## src/rtl/ram_stream_pkg.sv

```systemverilog
// Shared types and sizing for the RAM stream reader.
// Build option: define RAM_READ_REG_EN when the RAM has an output register.
// That gives a two-cycle read latency and a deeper buffer.
package ram_stream_pkg;

    typedef enum logic [1:0] {
        IDLE  = 2'd0,
        READ  = 2'd1,
        DRAIN = 2'd2
    } state_t;

`ifdef RAM_READ_REG_EN
    localparam int READ_LATENCY = 2;
`else
    localparam int READ_LATENCY = 1;
`endif

    // Two slots beyond the read latency keep reads flowing back to back
    // while still leaving room to absorb a stalled consumer.
    localparam int BUF_DEPTH = READ_LATENCY + 2;

    // Both the buffer occupancy and the in-flight count range over 0..BUF_DEPTH.
    localparam int CNT_WIDTH = $clog2(BUF_DEPTH + 1);

endpackage

```

## src/rtl/stream_skid_fifo.sv

```systemverilog
// Small circular buffer that sits in front of the output stream.
// The head entry is presented directly, so stream data comes straight from storage registers.
// At most one push and one pop are made per cycle.
// A push into a full buffer is accepted only when a pop happens in the same cycle.
module stream_skid_fifo #(
    parameter int WIDTH     = 9,
    parameter int DEPTH     = 3,
    parameter int CNT_WIDTH = $clog2(DEPTH + 1)
) (
    input  logic                 clk,
    input  logic                 reset,
    input  logic                 push,
    input  logic [WIDTH-1:0]     push_data,
    input  logic                 pop,
    output logic [WIDTH-1:0]     head_data,
    output logic                 head_valid,
    output logic [CNT_WIDTH-1:0] occupancy
);

    localparam int PTR_WIDTH = (DEPTH > 1) ? $clog2(DEPTH) : 1;

    logic [WIDTH-1:0]     mem [DEPTH];
    logic [PTR_WIDTH-1:0] rd_ptr;
    logic [PTR_WIDTH-1:0] wr_ptr;
    logic                 do_push;
    logic                 do_pop;

    function automatic logic [PTR_WIDTH-1:0] next_ptr(input logic [PTR_WIDTH-1:0] ptr);
        return (ptr == PTR_WIDTH'(DEPTH - 1)) ? '0 : ptr + 1'b1;
    endfunction

    assign do_pop     = pop && (occupancy != '0);
    assign do_push    = push && ((occupancy != CNT_WIDTH'(DEPTH)) || do_pop);
    assign head_data  = mem[rd_ptr];
    assign head_valid = (occupancy != '0);

    // Storage, pointers and occupancy.
    // Storage is cleared on reset so the exposed head reads as zero.
    always_ff @(posedge clk) begin
        if (reset) begin
            for (int i = 0; i < DEPTH; i++) begin
                mem[i] <= '0;
            end
            rd_ptr    <= '0;
            wr_ptr    <= '0;
            occupancy <= '0;
        end else begin
            if (do_push) begin
                mem[wr_ptr] <= push_data;
                wr_ptr      <= next_ptr(wr_ptr);
            end
            if (do_pop) begin
                rd_ptr <= next_ptr(rd_ptr);
            end
            case ({do_push, do_pop})
                2'b10:   occupancy <= occupancy + 1'b1;
                2'b01:   occupancy <= occupancy - 1'b1;
                default: occupancy <= occupancy;
            endcase
        end
    end

endmodule

```

## src/rtl/ram_stream_reader.sv

```systemverilog
// Reads a run of consecutive RAM words and replays them as a valid/ready stream with a last marker.
// Reads are paced by credits: a read is issued only when its word is guaranteed a buffer slot.
// Words already buffered, words still inside the RAM pipeline, and a beat leaving this cycle
// are all counted against the buffer depth.
// Build option RAM_READ_REG_EN selects the two-cycle RAM read latency (see ram_stream_pkg).
module ram_stream_reader
    import ram_stream_pkg::*;
#(
    parameter int ADDR_WIDTH = 12,
    parameter int DATA_WIDTH = 8,
    parameter int LEN_WIDTH  = 13
) (
    input  logic                  clk,
    input  logic                  reset,
    input  logic                  start,
    input  logic [ADDR_WIDTH-1:0] base_addr,
    input  logic [LEN_WIDTH-1:0]  length,
    output logic                  busy,
    output logic                  done,
    output logic [ADDR_WIDTH-1:0] ram_addr,
    output logic                  ram_write_enable,
    output logic [DATA_WIDTH-1:0] ram_data_in,
    input  logic [DATA_WIDTH-1:0] ram_data_out,
    output logic [DATA_WIDTH-1:0] out_data,
    output logic                  out_valid,
    input  logic                  out_ready,
    output logic                  out_last
);

    state_t                  state_q;
    state_t                  state_d;
    logic [ADDR_WIDTH-1:0]   cur_addr;
    logic [LEN_WIDTH-1:0]    remaining;
    logic [READ_LATENCY:0]   pipe_valid;
    logic [READ_LATENCY:0]   pipe_last;
    logic [CNT_WIDTH-1:0]    inflight;
    logic [CNT_WIDTH-1:0]    occupancy;
    logic [CNT_WIDTH:0]      credit_used;
    logic [DATA_WIDTH:0]     head;
    logic                    head_valid;
    logic                    accept;
    logic                    can_issue;
    logic                    issue;
    logic                    push;
    logic                    pop;
    logic                    done_d;

    assign ram_write_enable = 1'b0;
    assign ram_data_in      = '0;

    assign out_valid = head_valid;
    assign out_data  = head[DATA_WIDTH-1:0];
    assign out_last  = head[DATA_WIDTH] && head_valid;

    assign pop    = out_valid && out_ready;
    assign push   = pipe_valid[READ_LATENCY];
    assign accept = (state_q == IDLE) && start && (length != '0);

    // A beat leaving this cycle frees its slot in time for a read issued now.
    assign credit_used = {1'b0, occupancy} + {1'b0, inflight} - {{CNT_WIDTH{1'b0}}, pop};
    assign can_issue   = credit_used < (CNT_WIDTH + 1)'(BUF_DEPTH);

    stream_skid_fifo #(
        .WIDTH     (DATA_WIDTH + 1),
        .DEPTH     (BUF_DEPTH),
        .CNT_WIDTH (CNT_WIDTH)
    ) u_fifo (
        .clk       (clk),
        .reset     (reset),
        .push      (push),
        .push_data ({pipe_last[READ_LATENCY], ram_data_out}),
        .pop       (pop),
        .head_data (head),
        .head_valid(head_valid),
        .occupancy (occupancy)
    );

    // Next state and read issue.
    // The transfer ends on the handshake of the final beat; by then nothing remains in flight.
    always_comb begin
        state_d = state_q;
        issue   = 1'b0;
        done_d  = 1'b0;
        case (state_q)
            IDLE: begin
                if (start) begin
                    if (length != '0) begin
                        state_d = READ;
                    end else begin
                        done_d = 1'b1;
                    end
                end
            end
            READ: begin
                if (can_issue) begin
                    issue = 1'b1;
                    if (remaining == LEN_WIDTH'(1)) begin
                        state_d = DRAIN;
                    end
                end
            end
            DRAIN: begin
                if (pop && out_last) begin
                    state_d = IDLE;
                    done_d  = 1'b1;
                end
            end
            default: state_d = IDLE;
        endcase
    end

    // State register plus the registered busy and done flags.
    always_ff @(posedge clk) begin
        if (reset) begin
            state_q <= IDLE;
            busy    <= 1'b0;
            done    <= 1'b0;
        end else begin
            state_q <= state_d;
            busy    <= (state_d != IDLE);
            done    <= done_d;
        end
    end

    // Address generation, the remaining count, and the RAM latency shadow.
    // The shadow tags each read so its word is pushed into the buffer the cycle it appears.
    always_ff @(posedge clk) begin
        if (reset) begin
            cur_addr   <= '0;
            remaining  <= '0;
            ram_addr   <= '0;
            pipe_valid <= '0;
            pipe_last  <= '0;
            inflight   <= '0;
        end else begin
            if (accept) begin
                cur_addr  <= base_addr;
                remaining <= length;
            end else if (issue) begin
                cur_addr  <= cur_addr + 1'b1;
                remaining <= remaining - 1'b1;
            end
            if (issue) begin
                ram_addr <= cur_addr;
            end
            pipe_valid <= {pipe_valid[READ_LATENCY-1:0], issue};
            pipe_last  <= {pipe_last[READ_LATENCY-1:0], issue && (remaining == LEN_WIDTH'(1))};
            case ({issue, push})
                2'b10:   inflight <= inflight + 1'b1;
                2'b01:   inflight <= inflight - 1'b1;
                default: inflight <= inflight;
            endcase
        end
    end

endmodule

```

## config.mk

```make
export PLATFORM = asap7
export DESIGN_NAME = ram_stream_reader
export DESIGN_NICKNAME = d
export VERILOG_FILES = /design/src/rtl/ram_stream_pkg.sv /design/src/rtl/stream_skid_fifo.sv /design/src/rtl/ram_stream_reader.sv
export SDC_FILE = /design/constraint.sdc
export NUM_CORES = 1
export LEC_CHECK = 0
export BUFFER_PORTS_ARGS = -buffer_cell BUFx2_ASAP7_75t_R
export CORE_MARGIN = 1.5
export CORE_UTILIZATION = 45
export CORNER = TC
export DETAILED_ROUTE_END_ITERATION = 10
export PLACE_DENSITY = 0.67
export SLEW_MARGIN = 20
export SYNTH_ARGS = -nofsm -noshare
export SYNTH_HDL_FRONTEND = slang
export SYNTH_HIERARCHICAL = 1
export SYNTH_MINIMUM_KEEP_SIZE = 0
export SYNTH_SLANG_ARGS = --single-unit
```

## constraint.sdc

```tcl
# times in ps, capacitances in fF
create_clock -name clk -period 430 [get_ports clk]
set_input_delay 21.5 -clock clk [delete_from_list [all_inputs] [get_ports clk]]
set_output_delay 21.5 -clock clk [all_outputs]
set_load 5 [all_outputs]
```

Yosys cells after proc, flatten, opt, wreduce, memory -nomap -nowiden
Memory sizes are Yosys's and may differ from the RTL's. A register that Yosys moved wholly into a read port is not among the register bits.
Cells that the tools add are included.
{"block": "classes", "n_mux": 30, "reduce_logical": 17, "n_lt_le_gt_ge": 1, "addsub": 10, "n_eq_ne": 10}
{"op": "$mux W13", "count": 2}
{"op": "$mux W12", "count": 2}
{"op": "$mux W2", "count": 10}
{"op": "$eq A13 B1 Y1 const B", "count": 1}
{"op": "$reduce_bool A13 Y1", "count": 1}
{"op": "$sub A13 B1 Y13 const B", "count": 1}
{"op": "$add A12 B1 Y12 const B", "count": 1}
{"op": "$mux W1", "count": 11}
{"op": "$eq A2 B2 Y1 const B", "count": 5}
{"op": "$reduce_bool A2 Y1", "count": 5}
{"op": "$mux W9", "count": 1}
{"op": "$reduce_or A9 Y1", "count": 1}
{"op": "$add A2 B1 Y2 const B", "count": 4}
{"op": "$logic_and A1 B1 Y1", "count": 8}
{"op": "$pmux W2 S2", "count": 2}
{"op": "$eq A2 B1 Y1 const B", "count": 3}
{"op": "$pmux W2 S3", "count": 1}
{"op": "$sub A2 B1 Y2 const B", "count": 2}
{"op": "$add A2 B2 Y3", "count": 1}
{"op": "$lt A3 B2 Y1 const B", "count": 1}
{"op": "$sub A3 B1 Y3", "count": 1}
{"op": "$logic_not A2 Y1", "count": 1}
{"op": "$ne A2 B2 Y1 const B", "count": 1}
{"op": "$pmux W1 S2", "count": 1}
{"op": "$logic_or A1 B1 Y1", "count": 1}
{"block": "word_totals", "ram_bits": 27, "elab_cells": 81, "n_memories": 1, "inputBits": 37, "output_inout_bits": 33, "register_bits": 53}
{"memory": "u_fifo.mem", "words": 3, "width": 9, "read_ports": 1, "rd_ports_with_merged_regs": 1, "wr": 3, "line_no": "stream_skid_fifo.sv:22", "rtl": "logic [WIDTH-1:0] mem [DEPTH];"}

Longest topological paths before layout
Gate-level depths: netlist of the first run.
{"block": "depth", "ltp_word": 10, "mapped_depth": 11, "ltp_nobuf": 8}

Hierarchy
Netlist of the first run, hierarchy kept.
{"mod": "ram_stream_reader", "area_each_um2": 36.712, "cells_each": 290, "seq_area_each_um2": 13.705, "instances": 1}
{"mod": "stream_skid_fifo", "area_each_um2": 31.799, "cells_each": 246, "seq_area_each_um2": 12.830, "instances": 1}

Least setup slack after synthesis of the first run
OpenSTA, ideal clock, no wires.
{"block": "synth_path", "path_type": "reg2reg", "start": "reg u_fifo.occupancy[1]", "end": "reg ram_addr[10]", "required_time_ps": 409.8, "period_less_slack_ps": 354.8, "path_slack_ps": 75.2, "setup_time_ps": 20.2, "n_path_buf": 3, "arrival_ps": 334.6, "path_stages_with_launch": 11, "cell_sequence": "DFFHQNx1 BUFx4f NAND2x1 NAND2x1 INVx2 AND5x1 AOI211x1 BUFx3 BUFx2 NAND2x1 OA211x2"}
{"block": "synth_between", "elab_chain_len": 6, "word_cells_on_any_way": 7, "cone_classes": "add/sub (2); order compare (1); mux (2); reduce/logical (2)"}
{"element": "start: declaration", "line_no": "stream_skid_fifo.sv:17", "rtl": "output logic [CNT_WIDTH-1:0] occupancy"}
{"element": "start signal: assignment", "line_no": "stream_skid_fifo.sv:56", "rtl": "2'b10: occupancy <= occupancy + 1'b1;"}
{"element": "start signal: assignment", "line_no": "stream_skid_fifo.sv:57", "rtl": "2'b01: occupancy <= occupancy - 1'b1;"}
{"element": "start signal: assignment", "line_no": "stream_skid_fifo.sv:58", "rtl": "default: occupancy <= occupancy;"}
{"element": "$reduce_bool A2 Y1", "line_no": "stream_skid_fifo.sv:35", "rtl": "assign head_valid = (occupancy != '0);"}
{"element": "via out_valid", "line_no": "ram_stream_reader.sv:25", "rtl": "output logic out_valid,"}
{"element": "$logic_and A1 B1 Y1", "line_no": "ram_stream_reader.sv:55", "rtl": "assign pop = out_valid && out_ready;"}
{"element": "via pop", "line_no": "ram_stream_reader.sv:45", "rtl": "logic pop;"}
{"element": "$sub A3 B1 Y3", "line_no": "ram_stream_reader.sv:60", "rtl": "assign credit_used = {1'b0, occupancy} + {1'b0, inflight} - {{CNT_WIDTH{1'b0}}, pop};"}
{"element": "$lt A3 B2 Y1", "line_no": "ram_stream_reader.sv:61", "rtl": "assign can_issue = credit_used < (CNT_WIDTH + 1)'(BUF_DEPTH);"}
{"element": "$mux W1", "line_no": "ram_stream_reader.sv:95", "rtl": "if (can_issue) begin"}
{"element": "$mux W1", "line_no": "ram_stream_reader.sv:84", "rtl": "case (state_q)"}
{"element": "end signal: assignment", "line_no": "ram_stream_reader.sv:144", "rtl": "ram_addr <= cur_addr;"}
{"element": "end: declaration", "line_no": "ram_stream_reader.sv:20", "rtl": "output logic [ADDR_WIDTH-1:0] ram_addr,"}
The timed path passes the listed nets, and every way through them passes these cells.
A chain may end at the register's enable or synchronous reset.

Final worst setup path of the first run
{"block": "layout_path", "start": "reg u_fifo.occupancy[0]", "end": "reg cur_addr[7]"}
{"block": "layout_between", "elab_chain_len": 7, "word_cells_on_any_way": 8, "cone_classes": "add/sub (2); order compare (1); mux (2); reduce/logical (3)"}
{"element": "$reduce_bool A2 Y1", "line_no": "stream_skid_fifo.sv:35"}
{"element": "$logic_and A1 B1 Y1", "line_no": "ram_stream_reader.sv:55"}
{"element": "via pop", "line_no": "ram_stream_reader.sv:45"}
{"element": "$sub A3 B1 Y3", "line_no": "ram_stream_reader.sv:60"}
{"element": "$lt A3 B2 Y1", "line_no": "ram_stream_reader.sv:61"}
{"element": "$mux W1", "line_no": "ram_stream_reader.sv:95"}
{"element": "$mux W1", "line_no": "ram_stream_reader.sv:84"}
{"element": "$reduce_bool A2 Y1 (no source line)"}
{"element": "end signal: assignment", "line_no": "ram_stream_reader.sv:137", "rtl": "cur_addr <= base_addr;"}
{"element": "end signal: assignment", "line_no": "ram_stream_reader.sv:140", "rtl": "cur_addr <= cur_addr + 1'b1;"}
{"element": "end: declaration", "line_no": "ram_stream_reader.sv:32", "rtl": "logic [ADDR_WIDTH-1:0] cur_addr;"}
The timed path passes the listed nets, and every way through them passes these cells.

==> results.tsv, run 1 <==
metric	value	unit
cts_tree	done	
p_total	0.000626	W
wl_per_cell	1.80	um
arrival	450	ps
fin_util	52.6	%
criticalPathCategory	reg2reg	
place_ws	37.5	ps
cts_buffer_depth	2	
synth-seq-cells	91	
fmax	2.53	GHz
grt_pass1_wl	2.13	mm
grt.total_usage	6.91	%
slew_viol_final	0	
power_density	7950	nW/um^2
totalWireLength	1.29	mm
max_cap_violations	0	
drt_iter0_markers	118	
clkTransAtPathRegs	29	ps
synth_simple_gate_area_share	24.9	%
m4WireLength	87	um
min_period	395	ps
layout_common_cells	BUFx2 (103), DFFHQNx1 (91), INVx1 (58), AO21x1 (58), NAND2x1 (43)	
first_pass_iters	3	
ctsResizeCount	0	
die_w	15.3	um
grt_max_degree	34	
ys_seq_area_share	38.7	%
status	finished clean	
placementRows	45	
place_congestion	0.525	
wl_m3	640	um
synth_comb_area_leader	compound AO/OA/AOI/OAI gates	
initial_core_util	45.8	%
cts.sinks	91	
fin_tns_setup	0	ps
root_buffer	BUFx4	
grt-ovfl-total	0	
ios	70	
die_area	235	um^2
finalSetupViolCount	0	
worstMarginPinSlew	130	ps
synth-xor-area-share	0.958	%
syn_area	68.5	um^2
area_delta_synth_final	14.8	%
cts_buffers	9	
synthCells	536	
drc	0	
fin_skew	5.46	ps
yosysWarningCount	33	
period_share	91.9	%
vias	4933	
num_antenna_cells	0	
vias_per_cell	6.87	
final_area	78.7	um^2
hpwl	905	um
die_height	15.3	um
setup_ws	34.7	ps
cp.required	485	ps
worstHoldPathType	in2reg	
layout-drive-gt1-share	36.5	%
cp_max_fo	19	
antenna_left	0	
synth_compound_area_share	25.3	%
port-buffer-count	60	
vdd_drop_max	2.30	mV
leakage	70.5	nW
cts.htree.levels	3	
nets	660	
cp-end-kind	register	
core	150	um^2
syn_avg_cell_area	0.128	um^2
relSlewSlack	59.3	%
hold_violations	0	
worstSkewPairLatency	68	ps
rsz0062_at_grt	false	
synth_fa_ha_area_share	0.192	%
critPathLaunchType	register	
synth.distinct_cells	38	
placed_cell_area	72.8	um^2
wl_m2	512	um
grt_pass1_vias	4676	
layout_commonest_cell	BUFx2	
## cell families (layout without fill, tap and decap cells)
| kind of cell | count (synthesis) | count (layout) |
|---|---|---|
| AND/OR/NAND/NOR | 172 | 172 |
| AO/OA/AOI/OAI | 162 | 162 |
| buffers and inverters | 105 | 189 |
| flip-flops | 91 | 91 |
| XOR/XNOR | 4 | 4 |
| adder cells (fa/ha/maj) | 1 | 1 |
| other | 1 | 9 |
## path summary, 6_finish.rpt
check	startpoint	to	slack, ps	cells past startpoint
min reg2reg	pipe_valid[0]$_SDFF_PP0_	pipe_valid[1]$_SDFF_PP0_	44	1
min	reset	cur_addr[0]$_SDFFE_PP0P_	3	2
max	u_fifo/occupancy[0]$_SDFFE_PP0P_	cur_addr[7]$_SDFFE_PP0P_	35	8
max reg2reg	u_fifo/occupancy[0]$_SDFFE_PP0P_	cur_addr[7]$_SDFFE_PP0P_	35	8
## per-stage QoR
step	hold slack, ps	std cells
final	2.84	718
after global routing	1.24	718
after CTS	0.973	718
after detailed placement	50.0	659
after global placement	50.1	659
after floorplan	29.7	544
## sequential cells by signal (all words and copies together), names as in the netlist, 12 cells and up, named ones only
register,cells
ram_addr,12
remaining,13
u_fifo/mem,36
cur_addr,12
## area by class of cell
type                            instances  area, um^2
Clock inverter                          4       0.787
Fill cell                             764        70.9
Tap cell                               90        2.62
Inverter                               59        2.60
Clock buffer                           12        2.00
Tie cell                                9       0.394
Sequential cell                        91        26.5
Timing Repair Buffer                  114        8.53
Multi-Input combinational cell        339        35.2
## power by group
group / switching [W] / internal (W) / total, W
clock network: 0.0000928 / 0.0000990 / 0.000192
registers: 0.0000166 / 0.000277 / 0.000293
logic: 0.0000758 / 0.0000647 / 0.000141
total: 0.000185 / 0.000440 / 0.000626
## routing by layer
metal / share of wire (%) / vias up / GRT usage (%)
M6: 0 / 0 / 0
M3: 49 / 210 / 13.8
M5: 4.1 / 0 / 2.76
M1: - / 2001 / -
M2: 40 / 2667 / 15.2
M4: 6.7 / 55 / 1.87
M7: 0 / - / 0
## worst max-delay path: stages (launching register included)
cell and delay (ps):
DFFHQNx1 78, NAND2x1 27, NAND2x1 20, INVx2 27, AND5x1 50, AO211x2 55, NAND2x1 60, AOI22x1 31
OA21x2 27
## cell usage after synthesis (all sizes together)
library cell	instances	share of area, %
OA21	35	5.2
AO211	2	0.68
AO221	1	0.21
TIELO	1	0.064
OAI21	5	0.85
DFFHQN	91	39
OR4	9	1.3
OR2	8	1.0
AOI22	1	0.21
OAI22	1	0.21
AOI211	5	1.3
OA211	25	4.3
AND2	21	2.7
INV	59	3.8
MAJ	1	0.19
AOI21	13	2.2
OR5	2	0.34
AO21	59	7.6
NOR2	26	3.3
NOR3	21	4.9
OR3	11	1.4
NAND2	43	5.5
AO22	3	0.57
AND4	8	1.2
XNOR2	4	0.96
AO32	12	2.0
AND5	6	1.0
BUF	46	6.0
AND3	17	2.2
## timing repair
item | 4_1_cts | 5_1_grt
setup buffers | 0 | 0
hold buffers | 43 | 0
endpoints found under the hold margin | 55 | 0
Note: power is estimated with default switching activity, not from simulation.
==> run 2: changes to the inputs <==
--- a/config.mk
+++ b/config.mk
@@ -10,7 +10,9 @@
 export CORE_UTILIZATION = 45
 export CORNER = TC
 export DETAILED_ROUTE_END_ITERATION = 10
+export GPL_TIMING_DRIVEN = 1
 export PLACE_DENSITY = 0.67
+export REMOVE_ABC_BUFFERS = 1
 export SLEW_MARGIN = 20
 export SYNTH_ARGS = -nofsm -noshare
 export SYNTH_HDL_FRONTEND = slang
==> run 2 against run 1 <==
Via count shrank 1.1%. Worst hold slack better by 2.6 ps. Setup slack worse by 0.75 ps. Sequential power barely moved.
==> results.tsv, run 2 (synthesis results as in run 1) <==
metric	value	unit	change
fmax	2.52	GHz	was 2.53 GHz
rsz0062_at_grt	false		unchanged
die_height	15.3	um	unchanged
slew_viol_final	0		unchanged
cts.htree.levels	3		unchanged
pwr-share-seq	45.7	%	was 46.9%
path_buf_inv	1		unchanged
wl_per_cell	1.81	um	was 1.80 um
worstHoldPathType	in2reg		unchanged
switching_share	29.3	%	was 29.6%
fin_tns_setup	0	ps	unchanged
arrival	452	ps	was 450 ps
die_w	15.3	um	unchanged
max_cap_violations	0		unchanged
hold_violations	0		unchanged
cp_top_family	simple AND/OR/NAND/NOR gates		unchanged
layout_commonest_cell	BUFx2		unchanged
power_density	8160	nW/um^2	was 7950 nW/um^2
worstMarginPinSlew	164	ps	was 130 ps
reg_top3	u_fifo/mem x36, remaining x13		unchanged
min_period	396	ps	was 395 ps
clkTransAtPathRegs	29	ps	about the same
power.net_switching	0.000188	W	was 0.000185 W
area_delta_synth_final	14.9	%	was 14.8%
final_cells	720		was 718
layout_common_cells	BUFx2 (104), DFFHQNx1 (91), INVx1 (58), AO21x1 (58), NAND2x1 (43)		was BUFx2 (103), DFFHQNx1 (91), INVx1 (58), AO21x1 (58), NAND2x1 (43)
largest_reg_flops	36		unchanged
ios	70		unchanged
antenna_left	0		unchanged
die_area	235	um^2	unchanged
period_share	92.1	%	was 91.9%
num_antenna_cells	0		unchanged
cts_buffers	9		unchanged
finalSetupViolCount	0		unchanged
vias_per_cell	6.78		was 6.87
totalWireLength	1.31	mm	was 1.29 mm
cp-end-kind	register		unchanged
place_congestion	0.551		was 0.525
cp_max_fo	19		unchanged
grt_max_degree	48		was 34
cp_common_cell	NAND2x1		unchanged
port-buffer-count	60		unchanged
place_ws	36.9	ps	was 37.5 ps
first_pass_iters	4		was 3
relSlewSlack	48.7	%	was 59.3%
post-cts-setup-buffers	0		unchanged
cts_tree	done		unchanged
critPathLaunchType	register		unchanged
status	finished clean		unchanged
drt_iter0_markers	146		was 118
criticalPathCategory	reg2reg		unchanged
path_cells	NAND2x1 > NAND2x1 > INVx2 > AND5x1 > AO211x2 > NAND2x1 > AOI22x1 > OA21x2		unchanged
grt.total_usage	6.96	%	was 6.91%
cp.required	486	ps	was 485 ps
grt-ovfl-total	0		unchanged
share_comb_of_total_power	22.0	%	was 22.5%
hpwl	910	um	was 905 um
setup_ws	34.0	ps	was 34.7 ps
leakage	71.2	nW	was 70.5 nW
core	150	um^2	unchanged
nets	662		was 660
root_buffer	BUFx4		unchanged
drc	0		unchanged
fin_skew	5.48	ps	was 5.46 ps
cp_slowest_cell	DFFHQNx1		unchanged
worstSkewPairLatency	68	ps	about the same
grt_pass1_vias	4725		was 4676
cts.sinks	91		unchanged
layout-drive-gt1-share	36.7	%	was 36.5%
place_inst	660		was 659
grt_pass1_wl	2.14	mm	was 2.13 mm
placementRows	45		unchanged
slowest_delay	79	ps	was 78 ps
intPower	0.000454	W	was 0.000440 W
clock_power_share	32.3	%	was 30.7%
vias	4878		was 4933
holdWs	5.45	ps	was 2.84 ps
initial_core_util	45.8	%	unchanged
largest_register	u_fifo/mem		unchanged
vdd_drop_max	2.25	mV	was 2.30 mV
cts_buffer_depth	2		unchanged
## run 2: power by group through the flow
stage	logic (W)	registers (W)	clock network [W]
2_1_floorplan	0.000109	0.000302	0
5_1_grt	0.000148	0.000295	0.000217
3_5_place_dp	0.000135	0.000304	0
6_report	0.000141	0.000293	0.000207
4_1_cts	0.000141	0.000293	0.000209
3_3_place_gp	0.000133	0.000304	0
## run 2: path summary, 6_finish.rpt
kind / depth (start not counted) / from / endpoint / slack [ps]
hold / removal: 2 / reset / done$_SDFF_PP0_ / 5
hold reg to reg: 1 / pipe_last[0]$_SDFF_PP0_ / pipe_last[1]$_SDFF_PP0_ / 49
setup / recovery: 8 / u_fifo/occupancy[0]$_SDFFE_PP0P_ / cur_addr[7]$_SDFFE_PP0P_ / 34
setup reg to reg: 8 / u_fifo/occupancy[0]$_SDFFE_PP0P_ / cur_addr[7]$_SDFFE_PP0P_ / 34
## run 2: repair_timing
item,CTS,global route
hold endpoints to repair,55,1
hold buffers,43,1
setup endpoints to repair,0,0
gates resized for setup,0,0
## run 2: routing by layer
| metal | vias up | wire length [um] | GRT usage [%] |
|---|---|---|---|
| M7 | - | 0 | 0 |
| M6 | 0 | 0 | 0 |
| M5 | 0 | 41 | 2.36 |
| M4 | 47 | 99 | 2.38 |
| M3 | 213 | 637 | 14.2 |
| M2 | 2613 | 528 | 14.9 |
| M1 | 2005 | - | - |
## run 2: through the flow
step / total power, W / cell area, um^2 / util, %
final: 0.000642 / 78.7 / 52.6
after global routing: 0.000660 / 78.7 / 52.6
after CTS: 0.000644 / 78.6 / 52.6
after detailed placement: 0.000439 / 72.9 / 48.7
after global placement: 0.000437 / 72.9 / 48.7
after floorplan: 0.000411 / 64.7 / -
## run 2: area by class of cell
type                            instances  area, um^2
Timing Repair Buffer                  116        8.75
Clock inverter                          4       0.379
Fill cell                             789        70.9
Clock buffer                           12        2.23
Tie cell                                9       0.394
Multi-Input combinational cell        339        35.2
Inverter                               59        2.60
Sequential cell                        91        26.5
Tap cell                               90        2.62
## run 2: worst reg2reg max path: cells and delay by family, from the launching register on
family | cells | stage delay [ps]
AOI/OAI and AO/OA | 3 | 116
and+or+nand+nor | 4 | 163
buffers and inverters | 1 | 28
DFF | 1 | 79
==> run 3: changes to the inputs <==
--- a/config.mk
+++ b/config.mk
@@ -10,12 +10,9 @@
 export CORE_UTILIZATION = 45
 export CORNER = TC
 export DETAILED_ROUTE_END_ITERATION = 10
-export GPL_TIMING_DRIVEN = 1
 export PLACE_DENSITY = 0.67
 export REMOVE_ABC_BUFFERS = 1
 export SLEW_MARGIN = 20
 export SYNTH_ARGS = -nofsm -noshare
 export SYNTH_HDL_FRONTEND = slang
-export SYNTH_HIERARCHICAL = 1
-export SYNTH_MINIMUM_KEEP_SIZE = 0
 export SYNTH_SLANG_ARGS = --single-unit
==> run 3 against run 2 <==
Clock power decreased by 28%. Non-clock buffer count decreased by 2. Design area decreased by 0.80%. Critical path depth decreased by 4. Count of clock-buffer cells in the layout unchanged.
==> results.tsv, run 3 <==
metric	value	unit	change
rr_worst_depth	5		was 8
placed_cell_area	72.7	um^2	was 72.9 um^2
grt_max_degree	43		was 48
fin_skew	4.60	ps	was 5.48 ps
place_ws	91.2	ps	was 36.9 ps
fin_tns_setup	0	ps	unchanged
fmax	2.84	GHz	was 2.52 GHz
holdWs	3.28	ps	was 5.45 ps
worstMarginPinSlew	188	ps	was 164 ps
criticalPathCategory	reg2out		was reg2reg
min_delay_path_depth	3		was 2
yosys-top-cells-area	DFFHQNx1 (38%), OA21x2 (8.6%), OAI21x1 (5.9%)		was DFFHQNx1 (39%), AO21x1 (7.4%), NAND2x1 (5.5%)
grt-ovfl-total	0		unchanged
layout_common_cells	BUFx2 (111), DFFHQNx1 (91), OA21x2 (58), INVx1 (55), NAND2x1 (36)		was BUFx2 (104), DFFHQNx1 (91), INVx1 (58), AO21x1 (58), NAND2x1 (43)
yosysWarningCount	1		was 33
synth-seq-cells	91		unchanged
synthCells	533		was 536
die_height	15.4	um	was 15.3 um
synthTopCellsByCount	DFFHQNx1 (91), OA21x2 (58), INVx1 (55), NAND2x1 (36), OAI21x1 (35)		was DFFHQNx1 (91), AO21x1 (58), INVx1 (58), NAND2x1 (43), OA21x2 (35)
place_congestion	0.524		was 0.551
area_delta_synth_final	13.2	%	was 14.9%
num_antenna_cells	0		unchanged
place_inst	648		was 660
hpwl	897	um	was 910 um
hold_violations	0		unchanged
rsz0062_at_grt	false		unchanged
min_period	352	ps	was 396 ps
syn_area	69.0	um^2	was 68.5 um^2
worstSkewPairLatency	66	ps	was 68 ps
cts_buffer_depth	2		unchanged
nets	656		was 662
layout_commonest_cell	BUFx2		unchanged
cp-end-kind	output pin		was register
initial_core_util	45.9	%	was 45.8%
power_density	6900	nW/um^2	was 8160 nW/um^2
finalSetupViolCount	0		unchanged
first_pass_iters	4		unchanged
ios	70		unchanged
arrival	330	ps	was 452 ps
setup_ws	78.5	ps	was 34.0 ps
largest_reg_flops	36		unchanged
cp.required	409	ps	was 486 ps
max_cap_violations	0		unchanged
grt_pass1_vias	4579		was 4725
placementRows	45		unchanged
final_area	78.1	um^2	was 78.7 um^2
critPathLaunchType	register		unchanged
reg_top3	u_fifo.mem x36, remaining x13		was u_fifo/mem x36, remaining x13
cts.htree.levels	3		unchanged
grt.total_usage	6.89	%	was 6.96%
relSlewSlack	41.1	%	was 48.7%
final_cells	714		was 720
drc	0		unchanged
synth_top_area_share	38.5	%	was 38.7%
worstHoldPathType	in2reg		unchanged
post-cts-setup-buffers	0		unchanged
vias	4860		was 4878
ys_seq_area_share	38.5	%	was 38.7%
totalWireLength	1.30	mm	was 1.31 mm
leakage	70.8	nW	was 71.2 nW
synth_top_flop_cell	DFFHQNx1		unchanged
layout-drive-gt1-share	40.2	%	was 36.7%
yosysMostFrequentCell	DFFHQNx1		unchanged
slew_viol_final	0		unchanged
die_w	15.4	um	was 15.3 um
largest_register	u_fifo.mem		was u_fifo/mem
syn_avg_cell_area	0.129	um^2	was 0.128 um^2
die_area	237	um^2	was 235 um^2
core	150	um^2	about the same
cp_max_fo	11		was 19
vdd_drop_max	1.97	mV	was 2.25 mV
period_share	81.7	%	was 92.1%
synth.distinct_cells	39		was 38
cts_tree	done		unchanged
grt_pass1_wl	2.10	mm	was 2.14 mm
cts.sinks	91		unchanged
synthArstFlopShare	0	%	unchanged
antenna_left	0		unchanged
drt_iter0_markers	130		was 146
root_buffer	BUFx4		unchanged
cts_buffers	9		unchanged
port-buffer-count	60		unchanged
synth_top_area_cell	DFFHQNx1		unchanged
vias_per_cell	6.81		was 6.78
wl_per_cell	1.82	um	was 1.81 um
clkTransAtPathRegs	28	ps	was 29 ps
status	finished clean		unchanged
-- run 3: area by class of cell --
type / instances / area, um^2
Sequential cell: 91 / 26.5
Tap cell: 90 / 2.62
Multi-Input combinational cell: 339 / 36.1
Clock buffer: 12 / 1.31
Fill cell: 781 / 72.2
Clock inverter: 4 / 0.394
Inverter: 55 / 2.41
Tie cell: 9 / 0.394
Timing Repair Buffer: 114 / 8.37
-- run 3: where the power goes --
part           internal (W)  leakage (nW)  switching [W]  total (W)
Combinational     0.0000518          48.5      0.0000571   0.000109
Clock             0.0000596          2.07      0.0000893   0.000149
Sequential         0.000268          20.2      0.0000130   0.000281
Total              0.000380          70.8       0.000159   0.000539
-- run 3: critical path, cell delays in order (launching register included) --
cell and delay [ps]:
DFFHQNx1 93, INVx1 55, OA211x2 58, AO21x1 25, BUFx2 29
-- run 3: kinds of logic after synthesis --
| kind of cell | share of synthesized area (%) |
|---|---|
| flip-flops | 38.5 |
| buffers and inverters | 9.19 |
| AND/OR/NAND/NOR | 20.8 |
| other | 0.0634 |
| XOR/XNOR | 1.18 |
| AO/OA/AOI/OAI | 30.3 |
-- run 3: final timing paths --
check	startpoint	slack, ps	end
worst min-delay path	length[1]	3	remaining[1]$_SDFFE_PP0P_
worst max-delay path	register	78	out_data[3]
worst min register to register	pipe_last[0]$_SDFF_PP0_	49	pipe_last[1]$_SDFF_PP0_
worst max register to register	u_fifo.occupancy[1]$_SDFFE_PP0P_	88	cur_addr[4]$_SDFFE_PP0P_
-- run 3: stage by stage --
step           total power (W)  utilization (%)
3_3_place_gp          0.000392             48.4
4_1_cts               0.000542             51.9
2_1_floorplan         0.000368                -
3_5_place_dp          0.000393             48.4
6_report              0.000539             52.0
5_1_grt               0.000555             52.0
-- run 3: per-layer routing --
metal | routed length, um | global-route usage [%] | vias to the layer above
M1 | - | - | 2011
M2 | 526 | 15.1 | 2585
M3 | 624 | 13.7 | 222
M4 | 114 | 2.66 | 42
M5 | 37 | 1.95 | 0
M6 | 0 | 0 | 0
M7 | 0 | 0 | -
-- run 3: what timing repair did --
| action | CTS | global route |
|---|---|---|
| resized for setup | 0 | 0 |
| hold buffers | 49 | 1 |
| hold endpoints to repair | 55 | 1 |
